[config.mk]
export PLATFORM = ihp-sg13g2
export DESIGN_NAME = dram_port_arbiter
export DESIGN_NICKNAME = d
export VERILOG_FILES = /design/src/rtl/dram_port_arbiter.sv
export SDC_FILE = /design/constraint.sdc
export NUM_CORES = 1
export LEC_CHECK = 0
export ABC_AREA = 1
export ABC_CLOCK_PERIOD_IN_PS = 2800
export BUFFER_PORTS_ARGS = -buffer_cell sg13g2_buf_2
export CORE_ASPECT_RATIO = 0.6
export CORE_MARGIN = 17
export CORE_UTILIZATION = 50
export DETAILED_ROUTE_END_ITERATION = 7
export PLACE_DENSITY = 0.94
export SLEW_MARGIN = 25
export SYNTH_ARGS = -nofsm -noshare
export SYNTH_HDL_FRONTEND = slang
export SYNTH_SLANG_ARGS = --single-unit
[constraint.sdc]
create_clock -name clk -period 2.8 [get_ports clk]
set_clock_uncertainty 0.2 [all_clocks]
set_input_delay 0.56 -clock clk [delete_from_list [all_inputs] [get_ports clk]]
set_output_delay 0.56 -clock clk [all_outputs]
set_load 0.1 [all_outputs]
[src/rtl/dram_port_arbiter.sv]
// dram_port_arbiter
//   Lets N_CH processor cores share the single port of the data memory (dRam).
//   Each cycle at most one request is accepted, chosen by round-robin
//   (ARB_MODE=0) or fixed priority with channel 0 highest (ARB_MODE=1). The
//   accepted command is registered onto the dRam port. Read data is routed
//   back to the channel that issued the read, RD_LAT+1 cycles after the
//   command appears on the port.
//
// Ports
//   clk, rst_n          clock, asynchronous active-low reset
//   ch_req / ch_we      per-channel request and write(1)/read(0) qualifier
//   ch_addr / ch_wdata  packed per-channel address / write data (channel k at slice k)
//   ch_gnt              combinational one-hot grant
//   ch_rvalid           registered one-cycle read-return pulse, one bit per channel
//   ch_rdata            registered read data shared by all channels
//   mem_addr/mem_wdata  registered dRam address / write data
//   mem_ctrl            registered dRam control: 00 idle, 01 read, 10 write
//   mem_rdata           dRam read data, valid RD_LAT cycles after mem_ctrl=01
//   busy                a command is on the port or a read is in flight
//
// Handshake: a channel raises ch_req and holds it, together with ch_we,
// ch_addr and ch_wdata, until it sees ch_gnt. The request is accepted at the
// rising edge where ch_req[k] & ch_gnt[k] = 1; keeping ch_req high after that
// edge is a new request. Dropping ch_req before a grant withdraws it.
module dram_port_arbiter #(
  parameter int N_CH     = 4,
  parameter int ADDR_W   = 19,
  parameter int DATA_W   = 8,
  parameter int RD_LAT   = 1,
  parameter int ARB_MODE = 0
) (
  input  logic                   clk,
  input  logic                   rst_n,
  input  logic [N_CH-1:0]        ch_req,
  input  logic [N_CH-1:0]        ch_we,
  input  logic [N_CH*ADDR_W-1:0] ch_addr,
  input  logic [N_CH*DATA_W-1:0] ch_wdata,
  output logic [N_CH-1:0]        ch_gnt,
  output logic [N_CH-1:0]        ch_rvalid,
  output logic [DATA_W-1:0]      ch_rdata,
  output logic [ADDR_W-1:0]      mem_addr,
  output logic [DATA_W-1:0]      mem_wdata,
  output logic [1:0]             mem_ctrl,
  input  logic [DATA_W-1:0]      mem_rdata,
  output logic                   busy
);

  localparam int ID_W  = $clog2(N_CH);
  // Stage 0 is loaded at acceptance; the tail is visible in the same cycle
  // as the matching mem_rdata.
  localparam int DEPTH = RD_LAT + 1;

  localparam logic [1:0] CTRL_IDLE = 2'b00;
  localparam logic [1:0] CTRL_RD   = 2'b01;
  localparam logic [1:0] CTRL_WR   = 2'b10;

  logic [ID_W-1:0]   ptr;
  logic [ID_W-1:0]   ptr_nxt;
  logic [ID_W-1:0]   win_id;
  logic              accept;
  logic              win_we;
  logic [ADDR_W-1:0] win_addr;
  logic [DATA_W-1:0] win_wdata;
  logic [DEPTH-1:0]  rd_vld;
  logic [ID_W-1:0]   rd_id [DEPTH];
  logic [N_CH-1:0]   rvalid_nxt;

  // Arbitration. Both loops scan from the lowest-priority candidate towards
  // the highest so that the last hit is the winner.
  always_comb begin : arbiter
    int idx;
    win_id = '0;
    idx    = 0;
    if (ARB_MODE == 1) begin
      for (int i = N_CH - 1; i >= 0; i--) begin
        if (ch_req[i]) win_id = ID_W'(i);
      end
    end else begin
      for (int i = N_CH - 1; i >= 0; i--) begin
        idx = int'(ptr) + i;
        if (idx >= N_CH) idx = idx - N_CH;
        if (ch_req[idx]) win_id = ID_W'(idx);
      end
    end
    accept = |ch_req;
    ch_gnt = '0;
    if (accept) ch_gnt[win_id] = 1'b1;
  end

  always_comb begin : winner_mux
    win_we    = 1'b0;
    win_addr  = '0;
    win_wdata = '0;
    for (int i = 0; i < N_CH; i++) begin
      if (ch_gnt[i]) begin
        win_we    = ch_we[i];
        win_addr  = ch_addr[i*ADDR_W +: ADDR_W];
        win_wdata = ch_wdata[i*DATA_W +: DATA_W];
      end
    end
  end

  assign ptr_nxt = (win_id == ID_W'(N_CH - 1)) ? '0 : win_id + ID_W'(1);

  // Command register and round-robin pointer.
  always_ff @(posedge clk or negedge rst_n) begin
    if (!rst_n) begin
      mem_ctrl  <= CTRL_IDLE;
      mem_addr  <= '0;
      mem_wdata <= '0;
      ptr       <= '0;
    end else if (accept) begin
      mem_ctrl  <= win_we ? CTRL_WR : CTRL_RD;
      mem_addr  <= win_addr;
      mem_wdata <= win_wdata;
      if (ARB_MODE == 0) ptr <= ptr_nxt;
    end else begin
      mem_ctrl  <= CTRL_IDLE;
    end
  end

  // Read tracking pipeline: {valid, channel id} per issued read.
  always_ff @(posedge clk or negedge rst_n) begin
    if (!rst_n) begin
      rd_vld <= '0;
      for (int i = 0; i < DEPTH; i++) rd_id[i] <= '0;
    end else begin
      rd_vld   <= {rd_vld[DEPTH-2:0], accept & ~win_we};
      rd_id[0] <= win_id;
      for (int i = 1; i < DEPTH; i++) rd_id[i] <= rd_id[i-1];
    end
  end

  always_comb begin
    rvalid_nxt = '0;
    if (rd_vld[DEPTH-1]) rvalid_nxt[rd_id[DEPTH-1]] = 1'b1;
  end

  // Read return. ch_rdata holds its last value between returns.
  always_ff @(posedge clk or negedge rst_n) begin
    if (!rst_n) begin
      ch_rvalid <= '0;
      ch_rdata  <= '0;
    end else begin
      ch_rvalid <= rvalid_nxt;
      if (rd_vld[DEPTH-1]) ch_rdata <= mem_rdata;
    end
  end

  assign busy = (mem_ctrl != CTRL_IDLE) | (|rd_vld);

endmodule

[ihp-sg13g2_excerpts/config.mk]
# Some lines of ihp-sg13g2/config.mk
# A value set with ?= is a default, which the design's own settings replace.
export DONT_USE_CELLS += \
sg13g2_lgcp_1 \
sg13g2_sighold \
sg13g2_slgcp_1 \
sg13g2_dfrbp_2
export IO_PLACER_V ?= Metal2
export IO_PLACER_H ?= Metal3
export CORE_MARGIN ?= 17.5
export PLACE_DENSITY ?= 0.65
export MIN_ROUTING_LAYER    ?= Metal2
export MAX_ROUTING_LAYER    ?= Metal5
[ihp-sg13g2_excerpts/tech.lef]
# Some lines of ihp-sg13g2/lef/sg13g2_tech.lef
LAYER Metal2
  TYPE ROUTING ;
  DIRECTION VERTICAL ;
  PITCH 0.48 ;
  WIDTH 0.20 ;
END Metal2
LAYER Metal3
  TYPE ROUTING ;
  DIRECTION HORIZONTAL ;
  PITCH 0.42 ;
  WIDTH 0.20 ;
END Metal3
LAYER Metal4
  TYPE ROUTING ;
  DIRECTION VERTICAL ;
  PITCH 0.48 ;
  WIDTH 0.20 ;
END Metal4
LAYER Metal5
  TYPE ROUTING ;
  DIRECTION HORIZONTAL ;
  PITCH 0.42 ;
  WIDTH 0.20 ;
END Metal5
# Some lines of ihp-sg13g2/lef/sg13g2_stdcell.lef
SITE CoreSite
  CLASS CORE ;
  SIZE 0.48 BY 3.78 ;
END CoreSite
[ihp-sg13g2_excerpts/setRC.tcl]
# Some lines of ihp-sg13g2/setRC.tcl
# kohm/um and pF/um, for estimates until the routed wires are extracted.
set_layer_rc -layer Metal2 -resistance 2.53519E-03 -capacitance 1.69121E-04
set_layer_rc -layer Metal3 -resistance 1.54329E-03 -capacitance 1.82832E-04
set_layer_rc -layer Metal4 -resistance 6.31424E-04 -capacitance 1.66454E-04
set_layer_rc -layer Metal5 -resistance 6.84051E-04 -capacitance 8.57431E-05
set_wire_rc -signal -resistance 2.07259E-03 -capacitance 1.73072E-04
set_wire_rc -clock -resistance 2.48603E-03 -capacitance 1.44812E-04
[ihp-sg13g2_excerpts/cells.lib]
/* Excerpt of the cell library that the flow read, with its values unchanged. It holds, for a
   selection of cell families, the type with the most instances after synthesis of the first run. It
   also covers part of the worst setup path after layout of the first run. Some of that path's arcs
   have their delay table, with only the index points near the path's slews and loads. Everything
   else is left out. */
/* ihp-sg13g2/lib/sg13g2_stdcell_typ_1p20V_25C.lib */
library (sg13g2_stdcell_typ_1p20V_25C) {
  delay_model : table_lookup;
  capacitive_load_unit (1,pf);
  leakage_power_unit : "1pW";
  time_unit : "1ns";
  voltage_unit : "1V";
  input_threshold_pct_fall : 50;
  input_threshold_pct_rise : 50;
  nom_temperature : 25;
  nom_voltage : 1.2;
  output_threshold_pct_fall : 50;
  output_threshold_pct_rise : 50;
  slew_lower_threshold_pct_fall : 20;
  slew_lower_threshold_pct_rise : 20;
  slew_upper_threshold_pct_fall : 80;
  slew_upper_threshold_pct_rise : 80;
  operating_conditions (sg13g2_stdcell_typ_1p20V_25C) {
    process : 1;
    temperature : 25;
    voltage : 1.2;
  }
  lu_table_template (TIMING_DELAY_7x7ds1) {
    variable_1 : input_net_transition;
    variable_2 : total_output_net_capacitance;
  }
  cell (sg13g2_buf_2) {
    area : 9.072;
    pin (X) {
      direction : "output";
      function : "A";
      max_capacitance : 0.6;
      timing () {
        related_pin : "A";
        timing_sense : positive_unate;
        timing_type : combinational;
        cell_rise (TIMING_DELAY_7x7ds1) {
          index_1 ("0.0966, 0.174");
          index_2 ("0.001, 0.0468, 0.078");
          values ( \
            "0.0935084, 0.164723, 0.20844", \
            "0.117733, 0.190429, 0.234213" \
          );
        }
      }
    }
    pin (A) {
      direction : "input";
      capacitance : 0.00261926;
      rise_capacitance : 0.002663;
      fall_capacitance : 0.00257552;
    }
  }
  cell (sg13g2_dfrbpq_1) {
    area : 48.9888;
    cell_leakage_power : 510.516;
    pin (Q) {
      direction : "output";
      function : "IQ";
      max_capacitance : 0.3;
      timing () {
        related_pin : "CLK";
        timing_sense : non_unate;
        timing_type : rising_edge;
        cell_rise (TIMING_DELAY_7x7ds1) {
          index_1 ("0.0186, 0.0966");
          index_2 ("0.001, 0.0234");
          values ( \
            "0.156312, 0.221556", \
            "0.193883, 0.259702" \
          );
        }
      }
    }
    pin (CLK) {
      direction : "input";
      capacitance : 0.00276968;
      rise_capacitance : 0.00296935;
      fall_capacitance : 0.00253673;
    }
    pin (D) {
      direction : "input";
      capacitance : 0.00141962;
      rise_capacitance : 0.00140953;
      fall_capacitance : 0.00142972;
    }
    pin (RESET_B) {
      direction : "input";
      capacitance : 0.00508666;
      rise_capacitance : 0.00509659;
      fall_capacitance : 0.00507838;
    }
    ff (IQ,IQN) {
      clear : "RESET_B'";
      clocked_on : "CLK";
      next_state : "D";
    }
  }
  cell (sg13g2_inv_1) {
    area : 5.4432;
    cell_leakage_power : 63.0032;
    pin (Y) {
      direction : "output";
      function : "!(A)";
      max_capacitance : 0.3;
    }
    pin (A) {
      direction : "input";
      capacitance : 0.00286745;
      rise_capacitance : 0.0029192;
      fall_capacitance : 0.00281571;
    }
  }
  cell (sg13g2_inv_2) {
    area : 7.2576;
    pin (Y) {
      direction : "output";
      function : "!(A)";
      max_capacitance : 0.6;
      timing () {
        related_pin : "A";
        timing_sense : negative_unate;
        timing_type : combinational;
        cell_rise (TIMING_DELAY_7x7ds1) {
          index_1 ("0.0966, 0.174");
          index_2 ("0.001, 0.0468, 0.078");
          values ( \
            "0.0336635, 0.126716, 0.171697", \
            "0.0413265, 0.160105, 0.210484" \
          );
        }
      }
    }
    pin (A) {
      direction : "input";
      capacitance : 0.00567488;
      rise_capacitance : 0.0057764;
      fall_capacitance : 0.00557335;
    }
  }
  cell (sg13g2_mux2_1) {
    area : 18.144;
    cell_leakage_power : 246.339;
    pin (X) {
      direction : "output";
      function : "(!S*A0)+(S*A1)";
      max_capacitance : 0.3;
    }
    pin (A0) {
      direction : "input";
      capacitance : 0.00278055;
      rise_capacitance : 0.00282301;
      fall_capacitance : 0.00273808;
    }
    pin (A1) {
      direction : "input";
      capacitance : 0.00288461;
      rise_capacitance : 0.0029269;
      fall_capacitance : 0.00284232;
    }
    pin (S) {
      direction : "input";
      capacitance : 0.00505031;
      rise_capacitance : 0.00509659;
      fall_capacitance : 0.00500403;
    }
  }
  cell (sg13g2_nand2_1) {
    area : 7.2576;
    cell_leakage_power : 81.2456;
    pin (Y) {
      direction : "output";
      function : "!(A*B)";
      max_capacitance : 0.3;
    }
    pin (A) {
      direction : "input";
      capacitance : 0.00288593;
      rise_capacitance : 0.00292764;
      fall_capacitance : 0.00284422;
    }
    pin (B) {
      direction : "input";
      capacitance : 0.00297812;
      rise_capacitance : 0.00309603;
      fall_capacitance : 0.0028602;
    }
  }
  cell (sg13g2_nand2_2) {
    area : 10.8864;
    pin (Y) {
      direction : "output";
      function : "!(A*B)";
      max_capacitance : 0.6;
      timing () {
        related_pin : "A";
        timing_sense : negative_unate;
        timing_type : combinational;
        cell_rise (TIMING_DELAY_7x7ds1) {
          index_1 ("0.0186, 0.0966");
          index_2 ("0.001, 0.0468, 0.078");
          values ( \
            "0.0204448, 0.0866931, 0.130066", \
            "0.0389719, 0.129352, 0.17423" \
          );
        }
      }
      timing () {
        related_pin : "B";
        timing_sense : negative_unate;
        timing_type : combinational;
        cell_fall (TIMING_DELAY_7x7ds1) {
          index_1 ("0.0186, 0.0966");
          index_2 ("0.001, 0.0468");
          values ( \
            "0.0335398, 0.133185", \
            "0.0573555, 0.170153" \
          );
        }
      }
    }
    pin (A) {
      direction : "input";
      capacitance : 0.00559162;
      rise_capacitance : 0.00568422;
      fall_capacitance : 0.00549903;
    }
    pin (B) {
      direction : "input";
      capacitance : 0.00571313;
      rise_capacitance : 0.00595231;
      fall_capacitance : 0.00547395;
    }
  }
  cell (sg13g2_nor2b_1) {
    area : 9.072;
    cell_leakage_power : 130.258;
    pin (Y) {
      direction : "output";
      function : "!(A+!B_N)";
      max_capacitance : 0.3;
    }
    pin (A) {
      direction : "input";
      capacitance : 0.00292348;
      rise_capacitance : 0.00299738;
      fall_capacitance : 0.00284958;
    }
    pin (B_N) {
      direction : "input";
      capacitance : 0.00226593;
      rise_capacitance : 0.00229613;
      fall_capacitance : 0.00223574;
    }
  }
}
# Use of the excerpt's cells after synthesis of the first run
[synth_cell_usage] cell="nand2_1" count=100 total_area_um2=725.8
[synth_cell_usage] cell="dfrbpq_1" count=48 total_area_um2=2351.5
[synth_cell_usage] cell="nor2b_1" count=28 total_area_um2=254.0
[synth_cell_usage] cell="nand2_2" count=19 total_area_um2=206.8
[synth_cell_usage] cell="inv_1" count=11 total_area_um2=59.9
[synth_cell_usage] cell="mux2_1" count=8 total_area_um2=145.2
[synth_cell_usage] cell="buf_2" count=7 total_area_um2=63.5
[synth_cell_usage] cell="inv_2" count=1 total_area_um2=7.3
[synth_cell_usage] cell="types not in the excerpt (17)" count=142 total_area_um2=1310.0
[synth_cell_usage] cell="all cells" count=364 total_area_um2=5123.8

# Cell delays on the worst setup path of the routed design of the first run
# With extracted wires. A load is pins plus wire; the timer also models wire resistance, so a delay can differ from the table's value at that load.
[layout_launch] path_kind="register to output" launch_clk_at_ns=0.2210
[layout_arcs] cell="dfrbpq_1" arc="CLK -> Q" edges="rise -> rise" wire_delay_in_ns=0.0000 input_slew_ns=0.0427 fanout=2 load_pF=0.0111 arc_delay_ns=0.1972
[layout_arcs] cell="buf_1" arc="A -> X" edges="rise -> rise" wire_delay_in_ns=0.0002 input_slew_ns=0.0541 fanout=8 load_pF=0.0479 arc_delay_ns=0.1984
[layout_arcs] cell="nand2_1" arc="B -> Y" edges="rise -> fall" wire_delay_in_ns=0.0011 input_slew_ns=0.1998 fanout=1 load_pF=0.0078 arc_delay_ns=0.1159
[layout_arcs] cell="nand2_2" arc="B -> Y" edges="fall -> rise" wire_delay_in_ns=0.0001 input_slew_ns=0.0747 fanout=3 load_pF=0.0147 arc_delay_ns=0.0657
[layout_arcs] cell="nand2_1" arc="A -> Y" edges="rise -> fall" wire_delay_in_ns=0.0002 input_slew_ns=0.0509 fanout=2 load_pF=0.0118 arc_delay_ns=0.0887
[layout_arcs] cell="nand2_1" arc="A -> Y" edges="fall -> rise" wire_delay_in_ns=0.0001 input_slew_ns=0.0836 fanout=1 load_pF=0.0066 arc_delay_ns=0.0608
[layout_arcs] cell="nand2_2" arc="B -> Y" edges="rise -> fall" wire_delay_in_ns=0.0000 input_slew_ns=0.0476 fanout=3 load_pF=0.0167 arc_delay_ns=0.0782
[layout_arcs] cell="nand2_2" arc="A -> Y" edges="fall -> rise" wire_delay_in_ns=0.0001 input_slew_ns=0.0640 fanout=2 load_pF=0.0082 arc_delay_ns=0.0438
[layout_arcs] cell="nand2_1" arc="A -> Y" edges="rise -> fall" wire_delay_in_ns=0.0001 input_slew_ns=0.0380 fanout=1 load_pF=0.0036 arc_delay_ns=0.0470
[layout_arcs] cell="nand2_1" arc="A -> Y" edges="fall -> rise" wire_delay_in_ns=0.0000 input_slew_ns=0.0533 fanout=6 load_pF=0.0255 arc_delay_ns=0.1116
[layout_arcs] cell="buf_2" arc="A -> X" edges="rise -> rise" wire_delay_in_ns=0.0004 input_slew_ns=0.1164 fanout=8 load_pF=0.0380 arc_delay_ns=0.1572
[layout_arcs] cell="nand2_2" arc="A -> Y" edges="rise -> fall" wire_delay_in_ns=0.0004 input_slew_ns=0.0876 fanout=8 load_pF=0.0385 arc_delay_ns=0.1431
[layout_arcs] cell="inv_2" arc="A -> Y" edges="fall -> rise" wire_delay_in_ns=0.0005 input_slew_ns=0.1322 fanout=6 load_pF=0.0439 arc_delay_ns=0.1350
[layout_arcs] cell="buf_16" arc="A -> X" edges="rise -> rise" wire_delay_in_ns=0.0005 input_slew_ns=0.1214 fanout=1 load_pF=0.1040 arc_delay_ns=0.1218
[layout_capture] arrival_ns=1.7904 required_time_ns=2.0400 path_slack_ns=0.2496

==> metrics.txt, run 1 <==
status finished, final reports clean; RSZ-0062 raised after global routing no; RD Place Congestion slightly above 0.6; initial antenna violation count 0; num tapcells 0; DR vias between 3000 and 4000; nets 688; final slew viol count 0; die area between 15000 and 20000 um2; Worst Tran Pin Value 251 ps; mux contribution to synthesized area 0.0283; Yosys reg bits 48; R2R Setup Slk 660 ps; ANT nets after route 0; Clock transition at path regs 40 ps; pin count of the biggest net entering global routing 9; Hold Crit Depth 0; DP Wirelength 12700 um; initial core utilization 0.521; CTS tree built; main combinational cell family by area after synthesis simple AND/OR/NAND/NOR gates; Die Span Y between 100 and 150 um; R2R Path End mem_addr[6]; routed length per placed instance 26.4 um; XOR/XNOR Fraction of Synth Area 0.00283; setup TNS 0 ps; clock sink count between 40 and 50; Iter 0 DRT Violations around 240; max-fanout violation count 0; Setup Viol. Count Final 0; wirelength, routed 14800 um; htree depth 3; Gate Count Post-Synth about 360; worst rel slew slack 0.900; Max Cap Violations 0; antenna cells 0; Critical Path End ch_gnt[3]; Worst Path Max Fanout 8; Yosys cell types 25; Cell Area, Synth 5120 um2; R2R Path Start ptr[0]; critical path class reg2out; total track usage 0.107; Yosys warnings 1; CP startpoint ptr[0]; Tcrit/Tclk final 0.911; worst skew pair latency roughly 230 ps; Core ar. roughly 10000 um2; post-synthesis sequential area ratio 0.459; reg2reg path depth 13; final hold vios 0; simple-gate portion of the synthesized area 0.442; # rows 20; ratio of cells with drive above 1 in the final layout 0.366; syn_nets just under 500; Hold Crit Class reg2reg; root buffer cell buf_4; I/O Buffers approximately 170; GRT overflow 0; via-per-instance ratio 5.53; vias in the first global route around 3200; min Tclk post-route about 2600 ps; startpoint types register; syn avg cell area 14.1 um2; f_max roughly 400 MHz; Die Width 165 um; First-pass DRT Iterations 4; total CTS buffers 9; Critical Path AT around 1800 ps; Post-CTS Resized 0; Post-route DRC 0; first-pass GRT wire length about 22000 um; clock tree buffer depth 2; Crit. End Element primary output; compound-cell area share of the yosys netlist 0.00743; I/O pin count between 150 and 200; WP data required 2040 ps; Layout area overhead 36.8%
-- metal layers --
layer,wire length [um],GRT usage,vias to the layer above,share of wire
Metal1,-,-,1619,-
Metal2,7380,0.257,1386,0.50
Metal3,6940,0.179,93,0.47
Metal4,455,0,0,0.031
Metal5,0,0,-,0
-- metrics by stage --
stage | instance area [um2] | hold slack, ps | setup slack, ps | std cells | util
floorplan | 5120 | -16.4 | 566 | 364 | -
global route | 7010 | 6.12 | 67.9 | 560 | 0.713
finish | 7010 | 6.13 | 250 | 560 | 0.713
global placement | 6860 | -16.0 | 402 | 550 | 0.698
CTS | 7010 | 4.34 | 252 | 560 | 0.713
detailed placement | 6860 | -13.7 | 310 | 550 | 0.698
-- worst max-delay path, cell delays in order (launching register included) --
cell and delay (ps):
dfrbpq_1 200, buf_1 200, nand2_1 120, nand2_2 70
nand2_1 90, nand2_1 60, nand2_2 80, nand2_2 40
nand2_1 50, nand2_1 110, buf_2 160, nand2_2 140
inv_2 130, buf_16 120
-- state kept, by name, indices dropped and copies added, names as in the netlist --
signal,cells
ch_rdata,8
ch_rvalid,4
mem_addr,19
mem_ctrl,1
mem_wdata,8
ptr,2
rd_id,4
rd_vld,2
-- final cells by class --
| class | instances | area [um2] |
|---|---|---|
| Clock buffer | 9 | 131 |
| Inverter | 14 | 96.2 |
| Timing Repair Buffer | 207 | 1970 |
| Multi-Input combinational cell | 282 | 2460 |
| Sequential cell | 48 | 2350 |
| Fill cell | 470 | 2820 |
-- repair_timing --
item	4_1_cts	5_1_grt
hold buffers	1	0
setup buffers	0	0
hold endpoints to repair	1	0
-- cell usage after synthesis (all sizes together) --
cell	number	area, um2
a21oi	1	9.07
a22oi	1	10.8
and2	1	9.07
buf	20	212
dfrbpq	48	2350
inv	14	96.2
mux2	8	145
nand2	119	933
nand3	89	807
nand3b	1	12.7
nor2	23	174
nor2b	28	254
nor3	6	54.4
o21ai	2	18.1
or2	1	9.07
or3	1	12.7
xnor2	1	14.5
-- cells in the final DEF (no fill, tap or decap), types with 2 or more instances in the layout --
| cell type | Yosys | layout |
|---|---|---|
| buf_4 | 3 | 9 |
| buf_2 | 7 | 168 |
| nor2_2 | 2 | 2 |
| dfrbpq_1 | 48 | 48 |
| buf_16 | 0 | 4 |
| nand3_1 | 89 | 89 |
| buf_1 | 8 | 34 |
| nor2_1 | 21 | 21 |
| mux2_1 | 8 | 8 |
| nor3_1 | 6 | 6 |
| nor2b_1 | 28 | 28 |
| nand2_2 | 19 | 19 |
| inv_1 | 11 | 11 |
| nand2_1 | 100 | 100 |
| o21ai_1 | 2 | 2 |
-- logic make-up after synthesis --
group	count (synthesis)
xor+xnor	1
mux	8
simple gates	269
flops	48
compound gates	4
buf+inv	34
-- worst min-delay path by stage --
| stage | from | to |
|---|---|---|
| global placement | rd_id[2] | rd_id[0] |
| detailed placement | rd_id[3] | rd_id[1] |
| floorplan | rd_id[2] | rd_id[0] |
| CTS | rd_id[2] | rd_id[0] |
| global route | rd_id[2] | rd_id[0] |
| finish | rd_id[2] | rd_id[0] |
Power of run 1 is left out: the tool's default activity adds up to more than one toggle a clock period on the data nets, which glitch-free logic cannot reach.
==> run 2, diff against run 1 <==
--- a/config.mk
+++ b/config.mk
@@ -10,9 +10,10 @@
 export BUFFER_PORTS_ARGS = -buffer_cell sg13g2_buf_2
 export CORE_ASPECT_RATIO = 0.6
 export CORE_MARGIN = 17
-export CORE_UTILIZATION = 50
+export CORE_UTILIZATION = 30
+export CTS_CLUSTER_DIAMETER = 30
 export DETAILED_ROUTE_END_ITERATION = 7
-export PLACE_DENSITY = 0.94
+export PLACE_DENSITY = 0.63
 export SLEW_MARGIN = 25
 export SYNTH_ARGS = -nofsm -noshare
 export SYNTH_HDL_FRONTEND = slang
==> metrics.txt, run 2 (synthesis gave the netlist of run 1 again) <==
final slew viol count 0; Post-route DRC 0; htree depth 3; Iter 0 DRT Violations between 100 and 150; hold path startpoint rd_vld[0]; antenna cells 0; initial core utilization 0.310; Fin Hold WS 26.8 ps; Fillers 1047; max reg flops 19; Worst Hold Endpoint rd_vld[1]; reg2reg path depth 17; R2R Setup Slk ~700 ps; most common cell after layout, fill and taps aside buf_2; Hold Crit Depth 0; die area about 27000 um2; max-fanout violation count 0; placed cell count about 550; Post-CTS Resized 0; wirelength, routed between 15000 and 20000 um; Critical Path AT roughly 1700 ps; total track usage 0.0767; startpoint types input pin; ANT nets after route 0; min Tclk post-route approximately 2400 ps; ratio of cells with drive above 1 in the final layout 0.365; Worst Path Max Fanout 8; clock sink count 48; RD Place Congestion ~0.6; DR vias around 3000; I/O pin count about 170; Biggest register mem_addr; RSZ-0062 raised after global routing no; Max Cap Violations 0; Clock transition at path regs 30 ps; most frequent cells in the layout buf_2 (169), nand2_1 (100), nand3_1 (89), dfrbpq_1 (48), buf_1 (35); vias in the first global route 3315; Post-CTS Setup Bufs 0; via-per-instance ratio 5.32; initial antenna violation count 0; GRT overflow 0; CTS tree built; routed length per placed instance 27.4 um; Largest regs mem_addr: 19 flops, ch_rdata: 8 flops, mem_wdata: 8 flops; critical path class in2out; nets a little under 700; R2R Path End mem_addr[11]; First-pass DRT Iterations 4; non-filler cells, final approximately 560; Layout area overhead 38.2%; pin count of the biggest net entering global routing 9; Core ar. ~17000 um2; setup TNS 0 ps; f_max a little over 400 MHz; Worst Tran Pin Value between 200 and 250 ps; first-pass GRT wire length 23200 um; R2R Path Start ptr[0]; Crit. End Element primary output; # rows 26; DP Wirelength 13200 um; I/O Buffers approximately 170; num tapcells 0; worst rel slew slack 0.904; final hold vios 0; total CTS buffers 9; Die Width 203 um; root buffer cell buf_8; WP data required 2040 ps; Die Span Y ~140 um; Hold Crit Class reg2reg; Tcrit/Tclk final 0.865; utilization after layout 0.429; Setup Viol. Count Final 0; clock tree buffer depth 2; worst skew pair latency 180 ps; status finished, final reports clean
## run 2: cell count changes in the layout (fill, tap and decap cells not counted)
| cell | previous run | this run |
|---|---|---|
| buf_4 | 9 | 0 |
| buf_8 | 0 | 9 |
| buf_1 | 34 | 35 |
| buf_16 | 4 | 3 |
| buf_2 | 168 | 169 |
| dlygate4sd3_1 | 1 | 2 |
## run 2: per-stage QoR
| stage | area [um2] | setup WS (ps) |
|---|---|---|
| detailed placement | 6830 | 356 |
| global route | 7080 | 203 |
| floorplan | 5120 | 566 |
| CTS | 7080 | 357 |
| global placement | 6830 | 417 |
| finish | 7080 | 379 |
## run 2: final cells by class
class,instances,area (um2),share of cell area
multi-input combinational,282,2460,0.348
sequential,48,2350,0.332
timing repair buffer,209,1960,0.276
clock buffer,9,212,0.0300
inverter,14,96.2,0.0136
## run 2: repair_timing
action | CTS | global route
hold endpoints to repair | 2 | 0
hold buffers | 2 | 0
endpoints found under the setup margin | 0 | 0
## run 2: critical path: stages
cell and delay (ps):
buf_2 60, inv_1 40, nand2_1 40, nand2_2 70
nor2_1 100, nor2_2 50, nand2_2 40, nand3_1 70
nand2_1 130, nand2_2 190, inv_2 80, buf_2 230
## run 2: worst max path at each step
| stage | from | endpoint | slack, ps | cells past startpoint |
|---|---|---|---|---|
| finish | ch_req[2] | ch_gnt[3] | 380 | 12 |
| floorplan | ch_req[2] | ch_gnt[1] | 570 | 10 |
| CTS | ch_req[2] | ch_gnt[3] | 360 | 12 |
| detailed placement | ch_req[2] | ch_gnt[3] | 360 | 12 |
| global route | ptr[0] | ch_gnt[3] | 200 | 12 |
| global placement | ch_req[2] | ch_gnt[3] | 420 | 13 |
## run 2: per-layer routing
metal	up-vias	GRT usage	wire (um)	share of wire
Metal4	0	0	118	0.0076
Metal1	1622	-	-	-
Metal5	-	0	0	0
Metal2	1330	0.178	7740	0.50
Metal3	37	0.135	7560	0.49
Power of run 2 is left out for the same reason.
==> run 3, diff against run 2 <==
--- a/config.mk
+++ b/config.mk
@@ -13,8 +13,9 @@
 export CORE_UTILIZATION = 30
 export CTS_CLUSTER_DIAMETER = 30
 export DETAILED_ROUTE_END_ITERATION = 7
+export HOLD_SLACK_MARGIN = 0.1
 export PLACE_DENSITY = 0.63
-export SLEW_MARGIN = 25
+export SLEW_MARGIN = 10
 export SYNTH_ARGS = -nofsm -noshare
 export SYNTH_HDL_FRONTEND = slang
 export SYNTH_SLANG_ARGS = --single-unit
==> metrics.txt, run 3 (synthesis gave the netlist of run 1 again) <==
I/O pin count approximately 170; I/O Buffers ~170; initial antenna violation count 0; Post-CTS Setup Bufs 0; Worst Hold Endpoint mem_wdata[2]; DP Wirelength 13200 um; CTS tree built; Die Span Y 135 um; most frequent cells in the layout buf_2 (169), nand2_1 (100), nand3_1 (89), dfrbpq_1 (48), buf_1 (35); First-pass DRT Iterations 4; R2R Setup Slk between 700 and 800 ps; ANT nets after route 0; max-fanout violation count 0; Max Cap Violations 0; Largest regs mem_addr: 19 flops, ch_rdata: 8 flops, mem_wdata: 8 flops; Fin Hold WS ~120 ps; num tapcells 0; startpoint types input pin; RD Place Congestion between 0.5 and 0.6; vias in the first global route roughly 3300; routed length per placed instance about 27 um; htree depth 3; Post-CTS Resized 0; final slew viol count 0; R2R Path End mem_addr[11]; Core ar. between 15000 and 20000 um2; root buffer cell buf_8; clock tree buffer depth 2; Tcrit/Tclk final 0.866; Worst Tran Pin Value around 240 ps; via-per-instance ratio 5.34; status finished, final reports clean; Die Width 203 um; Post-route DRC 0; most common cell after layout, fill and taps aside buf_2; die area 27400 um2; nets between 600 and 700; f_max ~400 MHz; Setup Viol. Count Final 0; total track usage 0.0772; Iter 0 DRT Violations about 170; Clock transition at path regs approximately 30 ps; final hold vios 0; total CTS buffers 9; GRT overflow 0; antenna cells 0; first-pass GRT wire length 23400 um; initial core utilization 0.310; hold path startpoint mem_wdata[2]; critical path class in2out; pin count of the biggest net entering global routing 9; Hold Crit Class reg2reg; # rows 26; DR vias between 3000 and 4000; Fillers 1044; setup TNS 0 ps; Hold Crit Depth 2; worst rel slew slack 0.904; Crit. End Element primary output; clock sink count 48; Layout area overhead 39.8%; ratio of cells with drive above 1 in the final layout 0.362; Critical Path AT roughly 1700 ps; reg2reg path depth 17; min Tclk post-route 2430 ps; wirelength, routed about 16000 um; Biggest register mem_addr; Worst Path Max Fanout 8; RSZ-0062 raised after global routing no; WP data required just over 2000 ps; R2R Path Start ptr[0]; worst skew pair latency about 180 ps; max reg flops 19
[run 3: metal layers]
| layer | wire (um) | vias to the layer above | track usage |
|---|---|---|---|
| Metal2 | 7830 | 1356 | 0.179 |
| Metal3 | 7600 | 35 | 0.135 |
| Metal4 | 98 | 2 | 0 |
| Metal1 | - | 1632 | - |
| Metal5 | 17 | - | 0 |
[run 3: worst max-delay path by stage]
stage                            to  slack [ps]  cells past startpoint       from
after floorplan           ch_gnt[1]         570                     10  ch_req[2]
after global routing      ch_gnt[3]         200                     13  ch_req[2]
final                     ch_gnt[3]         370                     12  ch_req[2]
after detailed placement  ch_gnt[3]         360                     12  ch_req[2]
after CTS                 ch_gnt[3]         360                     12  ch_req[2]
after global placement    ch_gnt[3]         420                     13  ch_req[2]
[run 3: critical path, cell delays in order]
cell and delay [ps]:
buf_2 60, inv_1 40, nand2_1 40, nand2_2 70, nor2_1 100, nor2_2 50
nand2_2 40, nand3_1 70, nand2_1 130, nand2_2 190, inv_2 80, buf_2 230
[run 3: final cells by class]
type	instances	area, um2	area share
Sequential cell	48	2350	0.328
Timing Repair Buffer	214	2040	0.285
Multi-Input combinational cell	282	2460	0.344
Inverter	14	96.2	0.0134
Clock buffer	9	212	0.0296
[run 3: repair_timing]
action	CTS	global route
endpoints found under the hold margin	8	0
setup endpoints to repair	0	0
hold buffers	7	0
[run 3: through the flow]
stage          cell area (um2)  std cells  utilization  setup WS, ps
3_5_place_dp              6830        551        0.414           356
2_1_floorplan             5120        364            -           566
4_1_cts                   7160        567        0.434           357
3_3_place_gp              6830        551        0.414           417
5_1_grt                   7160        567        0.434           204
6_report                  7160        567        0.434           375
Power of run 3 is left out for the same reason.
